## config.mk

```make
export PLATFORM = asap7
export DESIGN_NAME = sram_host_ctrl
export DESIGN_NICKNAME = d
export VERILOG_FILES = /design/src/rtl/sram_host_ctrl.sv
export SDC_FILE = /design/constraint.sdc
export NUM_CORES = 1
export LEC_CHECK = 0
export ABC_AREA = 0
export ABC_CLOCK_PERIOD_IN_PS = 309
export BUFFER_PORTS_ARGS = -buffer_cell BUFx2_ASAP7_75t_R
export CORE_MARGIN = 1
export CORE_UTILIZATION = 30
export CORNER = WC
export CTS_CLUSTER_DIAMETER = 30
export DETAILED_ROUTE_END_ITERATION = 8
export SYNTH_ARGS = -nofsm -noshare
export SYNTH_HDL_FRONTEND = slang
export SYNTH_SLANG_ARGS = --single-unit
```

## constraint.sdc

```tcl
# times in ps, capacitances in fF
create_clock -name clk -period 309 [get_ports clk]
set_input_delay 15.45 -clock clk [delete_from_list [all_inputs] [get_ports clk]]
set_output_delay 15.45 -clock clk [all_outputs]
set_load 5 [all_outputs]
```

## src/rtl/sram_host_ctrl.sv

```systemverilog
// Host-side initiator for sram_top: serialises write data, strobes w_en/r_en and returns one response per request.
// Optional read timeout is enabled by defining SRAM_HOST_TIMEOUT_EN.
module sram_host_ctrl #(
  parameter int ROWS    = 2,
  parameter int COLS    = 1,
  parameter int TIMEOUT = 15
) (
  input  logic            clk,
  input  logic            rst,
  input  logic            req_valid,
  output logic            req_ready,
  input  logic            req_write,
  input  logic [ROWS-1:0] req_addr,
  input  logic [COLS-1:0] req_wdata,
  output logic            rsp_valid,
  output logic [COLS-1:0] rsp_rdata,
  output logic            rsp_err,
  output logic            serial_in,
  output logic            shift,
  output logic            w_en,
  output logic            r_en,
  output logic [ROWS-1:0] addr,
  input  logic            data_valid,
  input  logic [COLS-1:0] data_out
);

  localparam int CMAX  = (COLS > TIMEOUT) ? COLS : TIMEOUT;
  localparam int CNT_W = $clog2(CMAX + 1);

  typedef enum logic [2:0] {IDLE, SHIFT, WRITE, READ, WAIT, RESP} state_t;

  state_t           state;
  logic [CNT_W-1:0] cnt;
  logic [COLS-1:0]  wdata_q;

  // Shared bit/wait counter saturates instead of wrapping.
  function automatic logic [CNT_W-1:0] cnt_inc(input logic [CNT_W-1:0] c);
    return (c == CNT_W'(CMAX)) ? c : c + 1'b1;
  endfunction

`ifndef SRAM_HOST_TIMEOUT_EN
  assign rsp_err = 1'b0;
`endif

  always_ff @(posedge clk) begin
    if (rst) begin
      state     <= IDLE;
      cnt       <= '0;
      req_ready <= 1'b0;
      rsp_valid <= 1'b0;
      rsp_rdata <= '0;
      serial_in <= 1'b0;
      shift     <= 1'b0;
      w_en      <= 1'b0;
      r_en      <= 1'b0;
      addr      <= '0;
`ifdef SRAM_HOST_TIMEOUT_EN
      rsp_err   <= 1'b0;
`endif
    end else begin
      // Strobes are single-cycle unless a state below re-asserts them.
      req_ready <= 1'b0;
      rsp_valid <= 1'b0;
      serial_in <= 1'b0;
      shift     <= 1'b0;
      w_en      <= 1'b0;
      r_en      <= 1'b0;
      case (state)
        IDLE: begin
          req_ready <= 1'b1;
          if (req_valid && req_ready) begin
            req_ready <= 1'b0;
            addr      <= req_addr;
            cnt       <= '0;
            if (req_write) begin
              state     <= SHIFT;
              shift     <= 1'b1;
              serial_in <= req_wdata[COLS-1];
              wdata_q   <= req_wdata << 1;
            end else begin
              state <= READ;
              r_en  <= 1'b1;
            end
          end
        end
        SHIFT: begin
          if (cnt == CNT_W'(COLS - 1)) begin
            state <= WRITE;
            w_en  <= 1'b1;
          end else begin
            cnt       <= cnt_inc(cnt);
            shift     <= 1'b1;
            serial_in <= wdata_q[COLS-1];
            wdata_q   <= wdata_q << 1;
          end
        end
        WRITE: begin
          state     <= RESP;
          rsp_valid <= 1'b1;
          rsp_rdata <= '0;
`ifdef SRAM_HOST_TIMEOUT_EN
          rsp_err   <= 1'b0;
`endif
        end
        READ: begin
          state <= WAIT;
          cnt   <= '0;
        end
        WAIT: begin
          // Data is checked first so a late data_valid beats the timeout.
          if (data_valid) begin
            state     <= RESP;
            rsp_valid <= 1'b1;
            rsp_rdata <= data_out;
`ifdef SRAM_HOST_TIMEOUT_EN
            rsp_err   <= 1'b0;
          end else if (cnt == CNT_W'(TIMEOUT - 1)) begin
            state     <= RESP;
            rsp_valid <= 1'b1;
            rsp_rdata <= '0;
            rsp_err   <= 1'b1;
`endif
          end else begin
            cnt <= cnt_inc(cnt);
          end
        end
        RESP: begin
          state     <= IDLE;
          req_ready <= 1'b1;
          addr      <= '0;
          rsp_rdata <= '0;
`ifdef SRAM_HOST_TIMEOUT_EN
          rsp_err   <= 1'b0;
`endif
        end
        default: state <= IDLE;
      endcase
    end
  end

endmodule

```

## Yosys cells after proc, flatten, opt, wreduce, memory -nomap -nowiden

Cells that the tools add are included.

- Add/subtract/negate cells: 1
- Multipliers: 0
- Div/mod/pow operators: 0
- Order comparisons: 0
- Equal/unequal tests: 12
- Shift operators: 0
- Multiplexer cells: 32
- Bitwise gates (word level): 4
- Reductions and logical operators: 15

Operators by type and width:

| kind | number |
|---|---|
| 4-bit two-way mux | 4 |
| 4-bit one-hot mux with 4 select lines | 1 |
| 3-bit one-hot mux with 5 select lines | 1 |
| 1-bit two-way mux | 14 |
| 2-bit != test (second input constant) | 6 |
| 1-bit one-hot mux with 2 select lines | 6 |
| 3-bit two-way mux | 3 |
| 3-bit by 2-bit equality test with 1-bit output (second input constant) | 2 |
| 3-bit equality test (second input constant) | 2 |
| 2-bit nonzero test | 3 |
| 5-bit AND reduction | 1 |
| 4-bit by 1-bit adder with 4-bit output (second input constant) | 1 |
| 4-bit equality test (second input constant) | 1 |
| 4-bit zero test | 1 |
| 2-bit two-way mux | 2 |
| 1-bit inverter | 4 |
| 2-bit one-hot mux with 2 select lines | 1 |
| 2-bit AND reduction | 2 |
| 4-bit AND reduction | 1 |
| 4-bit nonzero test | 1 |
| 2-bit OR reduction | 2 |
| 3-bit by 1-bit equality test with 1-bit output (second input constant) | 1 |
| 3-bit zero test | 1 |
| 3-bit AND reduction | 1 |
| other kinds (2) | 2 |

- Bits in registers: 17
- Latch bits: 0
- RAM bits: 0
- ROM bits: 0
- Bits of input ports: 9
- Output and inout port bits: 10
- Logic and storage cells: 75
- Memories: 0

## Depth between registers and ports, before layout

Gate-level depths: netlist (run 1).

- Word-level depth: 4
- Gate-level depth with buffers: 6
- Mapped depth without buffers: 4

## Least setup slack after synthesis (run 1)

OpenSTA, ideal clock, no wires.

- Kind: register -> register
- Start point: register state[2]
- End point: register cnt[1]
- Setup time: 29.8 ps
- Arrival: 300.2 ps
- Data required time: 279.2 ps
- Slack: -21.0 ps
- Cell stages (with the launch flop): 6
- Path buffers: 1
- Period minus slack after synthesis: 330.0 ps
- Path through: DFFHQNx1 -> BUFx6f -> AND2x4 -> OA211x2 -> OR5x1 -> AOI221x1

- Longest elaborated chain between the ends: 3
- Elaborated cells between the ends (all ways): 10
- Classes of those cells: 6 x eq/ne; 1 x mux; 3 x reduce/logical

RTL lines:

| element | RTL line | source |
|---|---|---|
| start: declaration | 32 | `state_t state;` |
| start signal: assignment | 47 | `state <= IDLE;` |
| start signal: assignment | 76 | `state <= SHIFT;` |
| start signal: assignment | 81 | `state <= READ;` |
| 3-bit equality test (tied with other cells) | 68 | `case (state)` |
| 4-bit nonzero test (no source line) or 2-bit != test (tied branches) | n/a |  |
| 4-bit AND reduction (no source line) | n/a |  |
| end signal: assignment | 91 | `cnt <= cnt_inc(cnt);` |
| end signal: assignment | 124 | `cnt <= cnt_inc(cnt);` |
| end: declaration | 33 | `logic [CNT_W-1:0] cnt;` |

Parallel ways exist; a longest one is shown, timed or not.
A chain may end at the register's enable or synchronous reset.

## Worst setup path after layout (run 1)

- Start point: register state[0]
- End point: register cnt[2]

Same word-level chain as after synthesis.

==> results.cfg, run 1 <==
[yosys]
synth.area.top_cells = DFFHQNx1, OA21x2, AOI211x1
synth_cell_type_count = 28
async_flop_share_pct = 0
yosysWarnings = 1
synth_top_cell_area_share_pct = 34.1
syn_area_sq_um = 13.7
synth.avg_cell_area_sq_um = 0.126
seq_area_frac_synth_pct = 34.1
synth_nets = 118
synthCells = 109
synth_ff_type = DFFHQNx1
ys_seq_elements = 16
yosysTopAreaCell = DFFHQNx1

[placed_design]
portBuffers = 17
routabilityCongestion = 0.492
hpwl_microns = 221

[run]
cap_violations = 0

[power]
p_seq_share_pct = 28.7
p_per_area_nw_per_um2 = 14200
switching_share_pct = 38.5
p_leak_nw = 239
p_int_w = 0.000162
combPwrFrac_pct = 60.5
peakVddDrop_mv = 2.90
p_total_w = 0.000263
clkPwrFrac_pct = 10.8
p_switching_w = 0.000102

[grt]
grt_max_degree = 10
grt_pass1_vias = 1039
grt_overflow = 0
grtUsageTotal_pct = 4.72
grt_pass1_wl_microns = 460

[clock_tree]
clk_path_buf_depth = 2
path_clk_slew_ps = 48
cts_made_buffers = 3
cts_sinks = 16
cts_tree = done
clk_latency_ps = 67
htreeDepth = 1
cts-root-buf = BUFx2

[final_layout]
num_antenna_cells = 0
syn2layout_area_growth_pct = 35.4
layout_commonest_cell = BUFx2
nNetsFinal = 163
drive_gt1_share_pct = 54.9
final_cell_mix = BUFx2, DFFHQNx1, INVx1

[sta]
finalCritPeriodShare_pct = 106
finalSetupViolCount = 9
tns_ps = -123
fin_ws_ps = -18.8
slew_violations = 0
post-route-min-period_ps = 328
fin_skew_ps = 6.17
clock.fmax_mhz = 3050
worstMarginPinSlew_ps = 96.4
rsz0062_at_grt = yes
hold_violations = 0
relSlewSlack_pct = 69.9

[critical_path]
critPathLaunchType = flip-flop
required_ps = 356
arrival_ps = 375
cp_max_fo = 7
path_class = flip-flop to flip-flop
worstSetupEndpointType = flip-flop

[route]
ant_nets = 0
routed-wl-m3_microns = 127
dr.pass1.iters = 2
routed-via-count = 1112
wl_m2_microns = 125
viasPerCell = 5.53
routed_wl_microns = 284
drtIter0Drc = 22
wl_per_cell_microns = 1.41
drc = 0
wl_m4_microns = 22

[floorplan]
ios = 19
die_area_sq_um = 76.7
core-area_sq_um = 43.4
die-height_microns = 8.76
die_x_microns = 8.76
start_util_pct = 31.6
rows = 24

[status]
outcome = finished, violations left
violations = setup timing

[worst_hold_path]
hp-class = primary input to flip-flop
-- what timing repair did --
item / 4_1_cts / 5_1_grt
gates resized for setup: 6 / 4
setup buffers: 5 / 0
hold buffers: 3 / 1
setup endpoints to repair: 8 / 13
endpoints found under the hold margin: 8 / 1
pin swaps: 3 / 0
-- through the flow --
step	instance area, sq um	hold WS [ps]	instances	setup WS (ps)	utilization [%]
2_1_floorplan	13.7	28.0	109	-19.9	-
3_3_place_gp	17.2	56.6	188	-13.8	39.8
3_5_place_dp	17.2	57.1	188	-19.8	39.8
4_1_cts	18.3	4.06	200	-19.1	42.2
5_1_grt	18.5	0.270	201	-26.1	42.7
6_report	18.5	5.28	201	-18.8	42.7
-- metal layers --
layer	part of all wire (%)	up-vias	global-route usage [%]
M3	45	43	8.54
M2	44	594	10.7
M5	2.8	0	1.57
M4	7.7	10	2.31
M7	0	-	0
M1	-	465	-
M6	0	0	0
-- final timing paths --
check,start,to,slack [ps],depth (start not counted)
worst max-delay path,state[0],cnt[2],-19,4
worst min-delay path,req_wdata,serial_in,5,3
worst max register to register,state[0],cnt[2],-19,4
worst min register to register,cnt[1],cnt[1],111,2
-- power groups by stage --
stage	Sequential (W)	Combinational, W	Clock [W]
floorplan	0.0000751	0.000111	0
global placement	0.0000777	0.000144	0
detailed placement	0.0000778	0.000144	0
CTS	0.0000757	0.000156	0.0000287
global route	0.0000763	0.000166	0.0000304
finish	0.0000757	0.000159	0.0000284
-- flip-flops by register name, summed over array words and instances (netlist names) --
| signal | count |
|---|---|
| addr | 2 |
| cnt | 4 |
| r_en | 1 |
| req_ready | 1 |
| rsp_rdata | 1 |
| rsp_valid | 1 |
| serial_in | 1 |
| shift | 1 |
| state | 3 |
| w_en | 1 |
-- logic make-up (layout without fill, tap and decap cells) --
| kind of cell | count (synthesis) | in the layout | share of synthesized area (%) |
|---|---|---|---|
| compound gates | 29 | 29 | 27.6 |
| other cells | 1 | 1 | 0.319 |
| xor+xnor | 1 | 1 | 1.17 |
| flops | 16 | 16 | 34.1 |
| simple gates | 38 | 38 | 26.5 |
| buf+inv | 24 | 68 | 10.3 |
-- layout make-up --
class,count,area (sq um)
well taps,48,1.40
tie cells,1,0.0437
repair buffers,47,3.60
multi-input cells,68,7.71
inverters,17,0.773
clock buffers,4,0.335
flip-flops and latches,16,4.67
fillers,228,24.9
-- synth_stat cells, types with 2 or more instances --
library cell,count
BUFx2,4
AOI211x1,5
AND3x1,4
OR2x2,6
OR5x1,2
AOI221x1,2
NAND2x1,3
AND2x2,7
OA21x2,9
OR3x1,5
DFFHQNx1,16
AO21x1,6
NOR2x1,2
AOI21x1,3
AND5x1,4
OA211x2,2
INVx1,17
AND4x1,2
-- worst max-delay path, cell delays in order, from the launching register on --
cell and delay (ps):
DFFHQNx1 121, BUFx2 54, AOI211x1 37, AO21x2 49
AO211x2 46
Power figures use the tool's default switching activity.
==> inputs of run 2 (changes only) <==
Settings changed: CELL_PAD_IN_SITES_DETAIL_PLACEMENT set to 2, CELL_PAD_IN_SITES_GLOBAL_PLACEMENT set to 2, PLACE_DENSITY_LB_ADDON set to 0.1, REMOVE_ABC_BUFFERS set to 1.
==> results.cfg, run 2 (same netlist as run 1, synthesis figures left out) <==
[sta]
hold_ws_ps = 6.64
fin_ws_ps = -20.3
tns_ps = -93.4
clock.fmax_mhz = 3040
hold_violations = 0
fin_skew_ps = 5.77
rsz0062_at_grt = yes
finalSetupViolCount = 8
worstMarginPinSlew_ps = 69.3
post-route-min-period_ps = 329
finalCritPeriodShare_pct = 107
slew_violations = 0
relSlewSlack_pct = 78.3

[critical_path]
crit-reg2reg-capture = cnt[1]
max_stage_delay_ps = 106
cp_max_fo = 5
worstSetupEndpointType = flip-flop
slowest_stage = DFFHQNx1
required_ps = 354
critical_path.cell_chain = AND2x4 > OA211x2 > OR5x1 > AOI221x1
r2r_start = state[1]
path_class = flip-flop to flip-flop
arrival_ps = 374
r2r_cells = 4
rrSetupSlack_ps = -20
critPathLaunchType = flip-flop

[power]
p_per_area_nw_per_um2 = 13800
p_switching_w = 0.000101
peakVddDrop_mv = 2.13
switching_share_pct = 39.4
p_seq_share_pct = 29.0
p_total_w = 0.000257
p_leak_nw = 243
p_int_w = 0.000155
clkPwrFrac_pct = 11.2
combPwrFrac_pct = 59.8

[route]
viasPerCell = 5.51
ant_nets = 0
wl_m4_microns = 19
routed_wl_microns = 327
routed-wl-m3_microns = 159
drtIter0Drc = 24
drc = 0
routed-via-count = 1119
wl_per_cell_microns = 1.61
wl_m2_microns = 136
dr.pass1.iters = 2

[final_layout]
syn2layout_area_growth_pct = 35.7
drive_gt1_share_pct = 54.8
nNetsFinal = 165
largest_register_ffs = 4
num_antenna_cells = 0
top_regs = cnt (4), state (3), addr (2)
largest-register = cnt
final_cell_mix = BUFx2, DFFHQNx1, INVx1
nFillCells = 309
layout_commonest_cell = BUFx2

[clock_tree]
cts_tree = done
clk_path_buf_depth = 2
cts-root-buf = BUFx2
cts_made_buffers = 3
path_clk_slew_ps = 48
htreeDepth = 1
cts_sinks = 16
clk_latency_ps = 67

[status]
violations = setup timing
outcome = finished, violations left

[floorplan]
start_util_pct = 31.6
die_area_sq_um = 76.7
die-height_microns = 8.76
rows = 24
ios = 19
core-area_sq_um = 43.4
die_x_microns = 8.76

[worst_hold_path]
holdPathStages = 3
hp-class = primary input to flip-flop
hold-path-endpoint = rsp_valid
hp-start = data_valid

[grt]
grt_max_degree = 12
grt_pass1_wl_microns = 549
grtUsageTotal_pct = 5.63
grt_pass1_vias = 1208
grt_overflow = 0

[placed_design]
routabilityCongestion = 0.488
hpwl_microns = 264
pre_cts_ws_ps = -21.7
portBuffers = 17

[run]
cap_violations = 0
## run 2: final cells by class
class,count,area [sq um],area share [%]
clock buffer,4,0.335,1.81
tap,48,1.40,7.54
sequential,16,4.67,25.1
timing repair buffer,49,3.78,20.3
inverter,17,0.773,4.16
tie,1,0.0437,0.235
multi-input combinational,68,7.58,40.8
## run 2: timing repair
item | in CTS | in global routing
hold endpoints to repair | 8 | 2
setup buffers | 1 | 2
resized for setup | 1 | 4
setup endpoints to repair | 9 | 11
hold buffers | 3 | 2
pin swaps | 2 | 3
## run 2: power groups by stage
| stage | clock [W] | combinational [W] | sequential (W) |
|---|---|---|---|
| 2_1_floorplan | 0 | 0.0000922 | 0.0000839 |
| 3_3_place_gp | 0 | 0.000147 | 0.0000768 |
| 3_5_place_dp | 0 | 0.000148 | 0.0000769 |
| 4_1_cts | 0.0000290 | 0.000150 | 0.0000745 |
| 5_1_grt | 0.0000307 | 0.000162 | 0.0000753 |
| 6_report | 0.0000287 | 0.000154 | 0.0000745 |
## run 2: through the flow
| step | area (sq um) | util [%] | instances |
|---|---|---|---|
| floorplan | 13.0 | - | 102 |
| global placement | 17.5 | 40.3 | 191 |
| detailed placement | 17.5 | 40.3 | 191 |
| CTS | 18.1 | 41.7 | 199 |
| global route | 18.6 | 42.8 | 203 |
| finish | 18.6 | 42.8 | 203 |
## run 2: worst max-delay path by stage
stage             start      to  slack [ps]
2_1_floorplan  state[0]  cnt[3]         -76
3_5_place_dp   state[2]  cnt[1]         -22
6_report       state[1]  cnt[1]         -20
5_1_grt        state[1]  cnt[1]         -29
4_1_cts        state[1]  cnt[1]         -24
3_3_place_gp     cnt[3]  cnt[2]         -18
## run 2: worst max-delay path, delay by kind of cell, from the launching register on
kind | cells | cell delay, ps
DFF | 1 | 106
and+or+nand+nor | 2 | 114
AOI/OAI and AO/OA | 2 | 86
## run 2: per-layer routing
metal,up-vias,part of all wire [%],GRT usage (%)
M7,-,0,0
M3,38,49,11.7
M5,0,3.7,1.96
M2,597,42,12.2
M4,15,5.8,1.34
M1,469,-,-
M6,0,0,0
==> inputs of run 3 (changes only) <==
Settings changed: CTS_BUF_LIST set to BUFx4_ASAP7_75t_R, CTS_CLUSTER_DIAMETER 30 to 40.
==> results.cfg, run 3 (same netlist as run 1, synthesis figures left out) <==
[route]
routed_wl_microns = 330
viasPerCell = 5.63
drtIter0Drc = 22
ant_nets = 0
routed-via-count = 1143
wl_per_cell_microns = 1.63
dr.pass1.iters = 2
drc = 0

[status]
violations = setup timing
outcome = finished, violations left

[sta]
post-route-min-period_ps = 330
finalSetupViolCount = 7
fin_ws_ps = -21.1
hold_violations = 0
clock.fmax_mhz = 3030
relSlewSlack_pct = 77.4
slew_violations = 0
tns_ps = -83.7
finalCritPeriodShare_pct = 107
worstMarginPinSlew_ps = 72.4
rsz0062_at_grt = yes
fin_skew_ps = 3.32

[critical_path]
crit_family = flip-flops
max_stage_delay_ps = 105
worstSetupStartpoint = state[2]
crit_buf_inv = 1
arrival_ps = 388
required_ps = 367
cp_max_fo = 4
critical_path.cell_chain = BUFx2 > XOR2x2 > AND5x1 > AO211x2
slowest_stage = DFFHQNx1
critPathLaunchType = flip-flop
worstSetupEndpointType = flip-flop
r2r_start = state[2]
path_class = flip-flop to flip-flop

[grt]
grt_pass1_vias = 1218
grt_pass1_wl_microns = 554
grt_overflow = 0
grtUsageTotal_pct = 5.73
grt_max_degree = 12

[clock_tree]
cts_sinks = 16
cts-root-buf = BUFx4
cts_made_buffers = 3
clk_path_buf_depth = 2
path_clk_slew_ps = 31
clk_latency_ps = 73
htreeDepth = 1
cts_tree = done

[run]
cap_violations = 0

[worst_hold_path]
hp-class = primary input to flip-flop
hp-start = req_addr[0]

[final_layout]
instances_no_fill = 203
largest-register = cnt
layout_commonest_cell = BUFx2
drive_gt1_share_pct = 55.5
nNetsFinal = 165
top_regs = cnt (4), state (3), addr (2)
syn2layout_area_growth_pct = 36.5
num_antenna_cells = 0
final_cell_mix = BUFx2, DFFHQNx1, INVx1
largest_register_ffs = 4

[placed_design]
routabilityCongestion = 0.488
portBuffers = 17
hpwl_microns = 264
place_inst = 191

[power]
peakVddDrop_mv = 2.31
p_per_area_nw_per_um2 = 14000
p_leak_nw = 246
p_total_w = 0.000262

[floorplan]
die_x_microns = 8.76
start_util_pct = 31.6
ios = 19
die-height_microns = 8.76
rows = 24
core-area_sq_um = 43.4
die_area_sq_um = 76.7
==> run 3: changes by cell type in the layout (fill, tap and decap cells not counted) <==
cell	previous run	this run
BUFx4f	1	0
BUFx3	4	5
NAND2x2	0	1
NAND2x1	3	2
BUFx2	46	42
INVx3	0	1
BUFx4	0	3
==> run 3: per-layer routing <==
metal / vias up / GRT usage [%] / routed length (microns)
M3: 51 / 11.7 / 159
M5: 0 / 2.13 / 13
M7: - / 0 / 0
M1: 469 / - / -
M2: 606 / 12.3 / 135
M4: 17 / 1.66 / 21
M6: 0 / 0 / 0
==> run 3: area by class of cell <==
type | count | area [sq um]
Fill cell | 307 | 24.7
Multi-Input combinational cell | 68 | 7.64
Sequential cell | 16 | 4.67
Timing Repair Buffer | 49 | 3.79
Tap cell | 48 | 1.40
Inverter | 17 | 0.787
Clock buffer | 3 | 0.306
Clock inverter | 1 | 0.0583
Tie cell | 1 | 0.0437
==> run 3: worst reg2reg max path, stage by stage (launching register included) <==
cell	delay, ps
DFFHQNx1	105
BUFx2	46
XOR2x2	58
AND5x1	66
AO211x2	41
==> run 3: timing repair <==
| action | in CTS | in global routing |
|---|---|---|
| setup endpoints to repair | 7 | 10 |
| setup buffers | 1 | 3 |
| endpoints found under the hold margin | 8 | 1 |
| pin swaps | 2 | 1 |
| hold buffers | 3 | 1 |
| gates resized for setup | 1 | 7 |
==> run 3: metrics by stage <==
stage          setup WS, ps  utilization [%]  hold WS, ps  area [sq um]
2_1_floorplan         -76.4                -         6.77          13.0
6_report              -21.1             43.1        0.777          18.7
3_3_place_gp          -18.1             40.3         56.4          17.5
3_5_place_dp          -21.7             40.3         56.5          17.5
5_1_grt               -27.6             43.1        0.771          18.7
4_1_cts               -18.7             41.8        0.357          18.1
==> run 3: path summary, 6_finish.rpt <==
path	endpoint	slack [ps]	cells after the start
max	cnt[2]	-21	4
min	addr[0]	0.8	3
max reg2reg	cnt[2]	-21	4
min reg2reg	cnt[1]	115	2
==> run 3: where the power goes <==
part,switching [W],internal (W)
sequential,0.00000717,0.0000675
clock,0.0000164,0.0000144
combinational,0.0000791,0.0000771
total,0.000103,0.000159
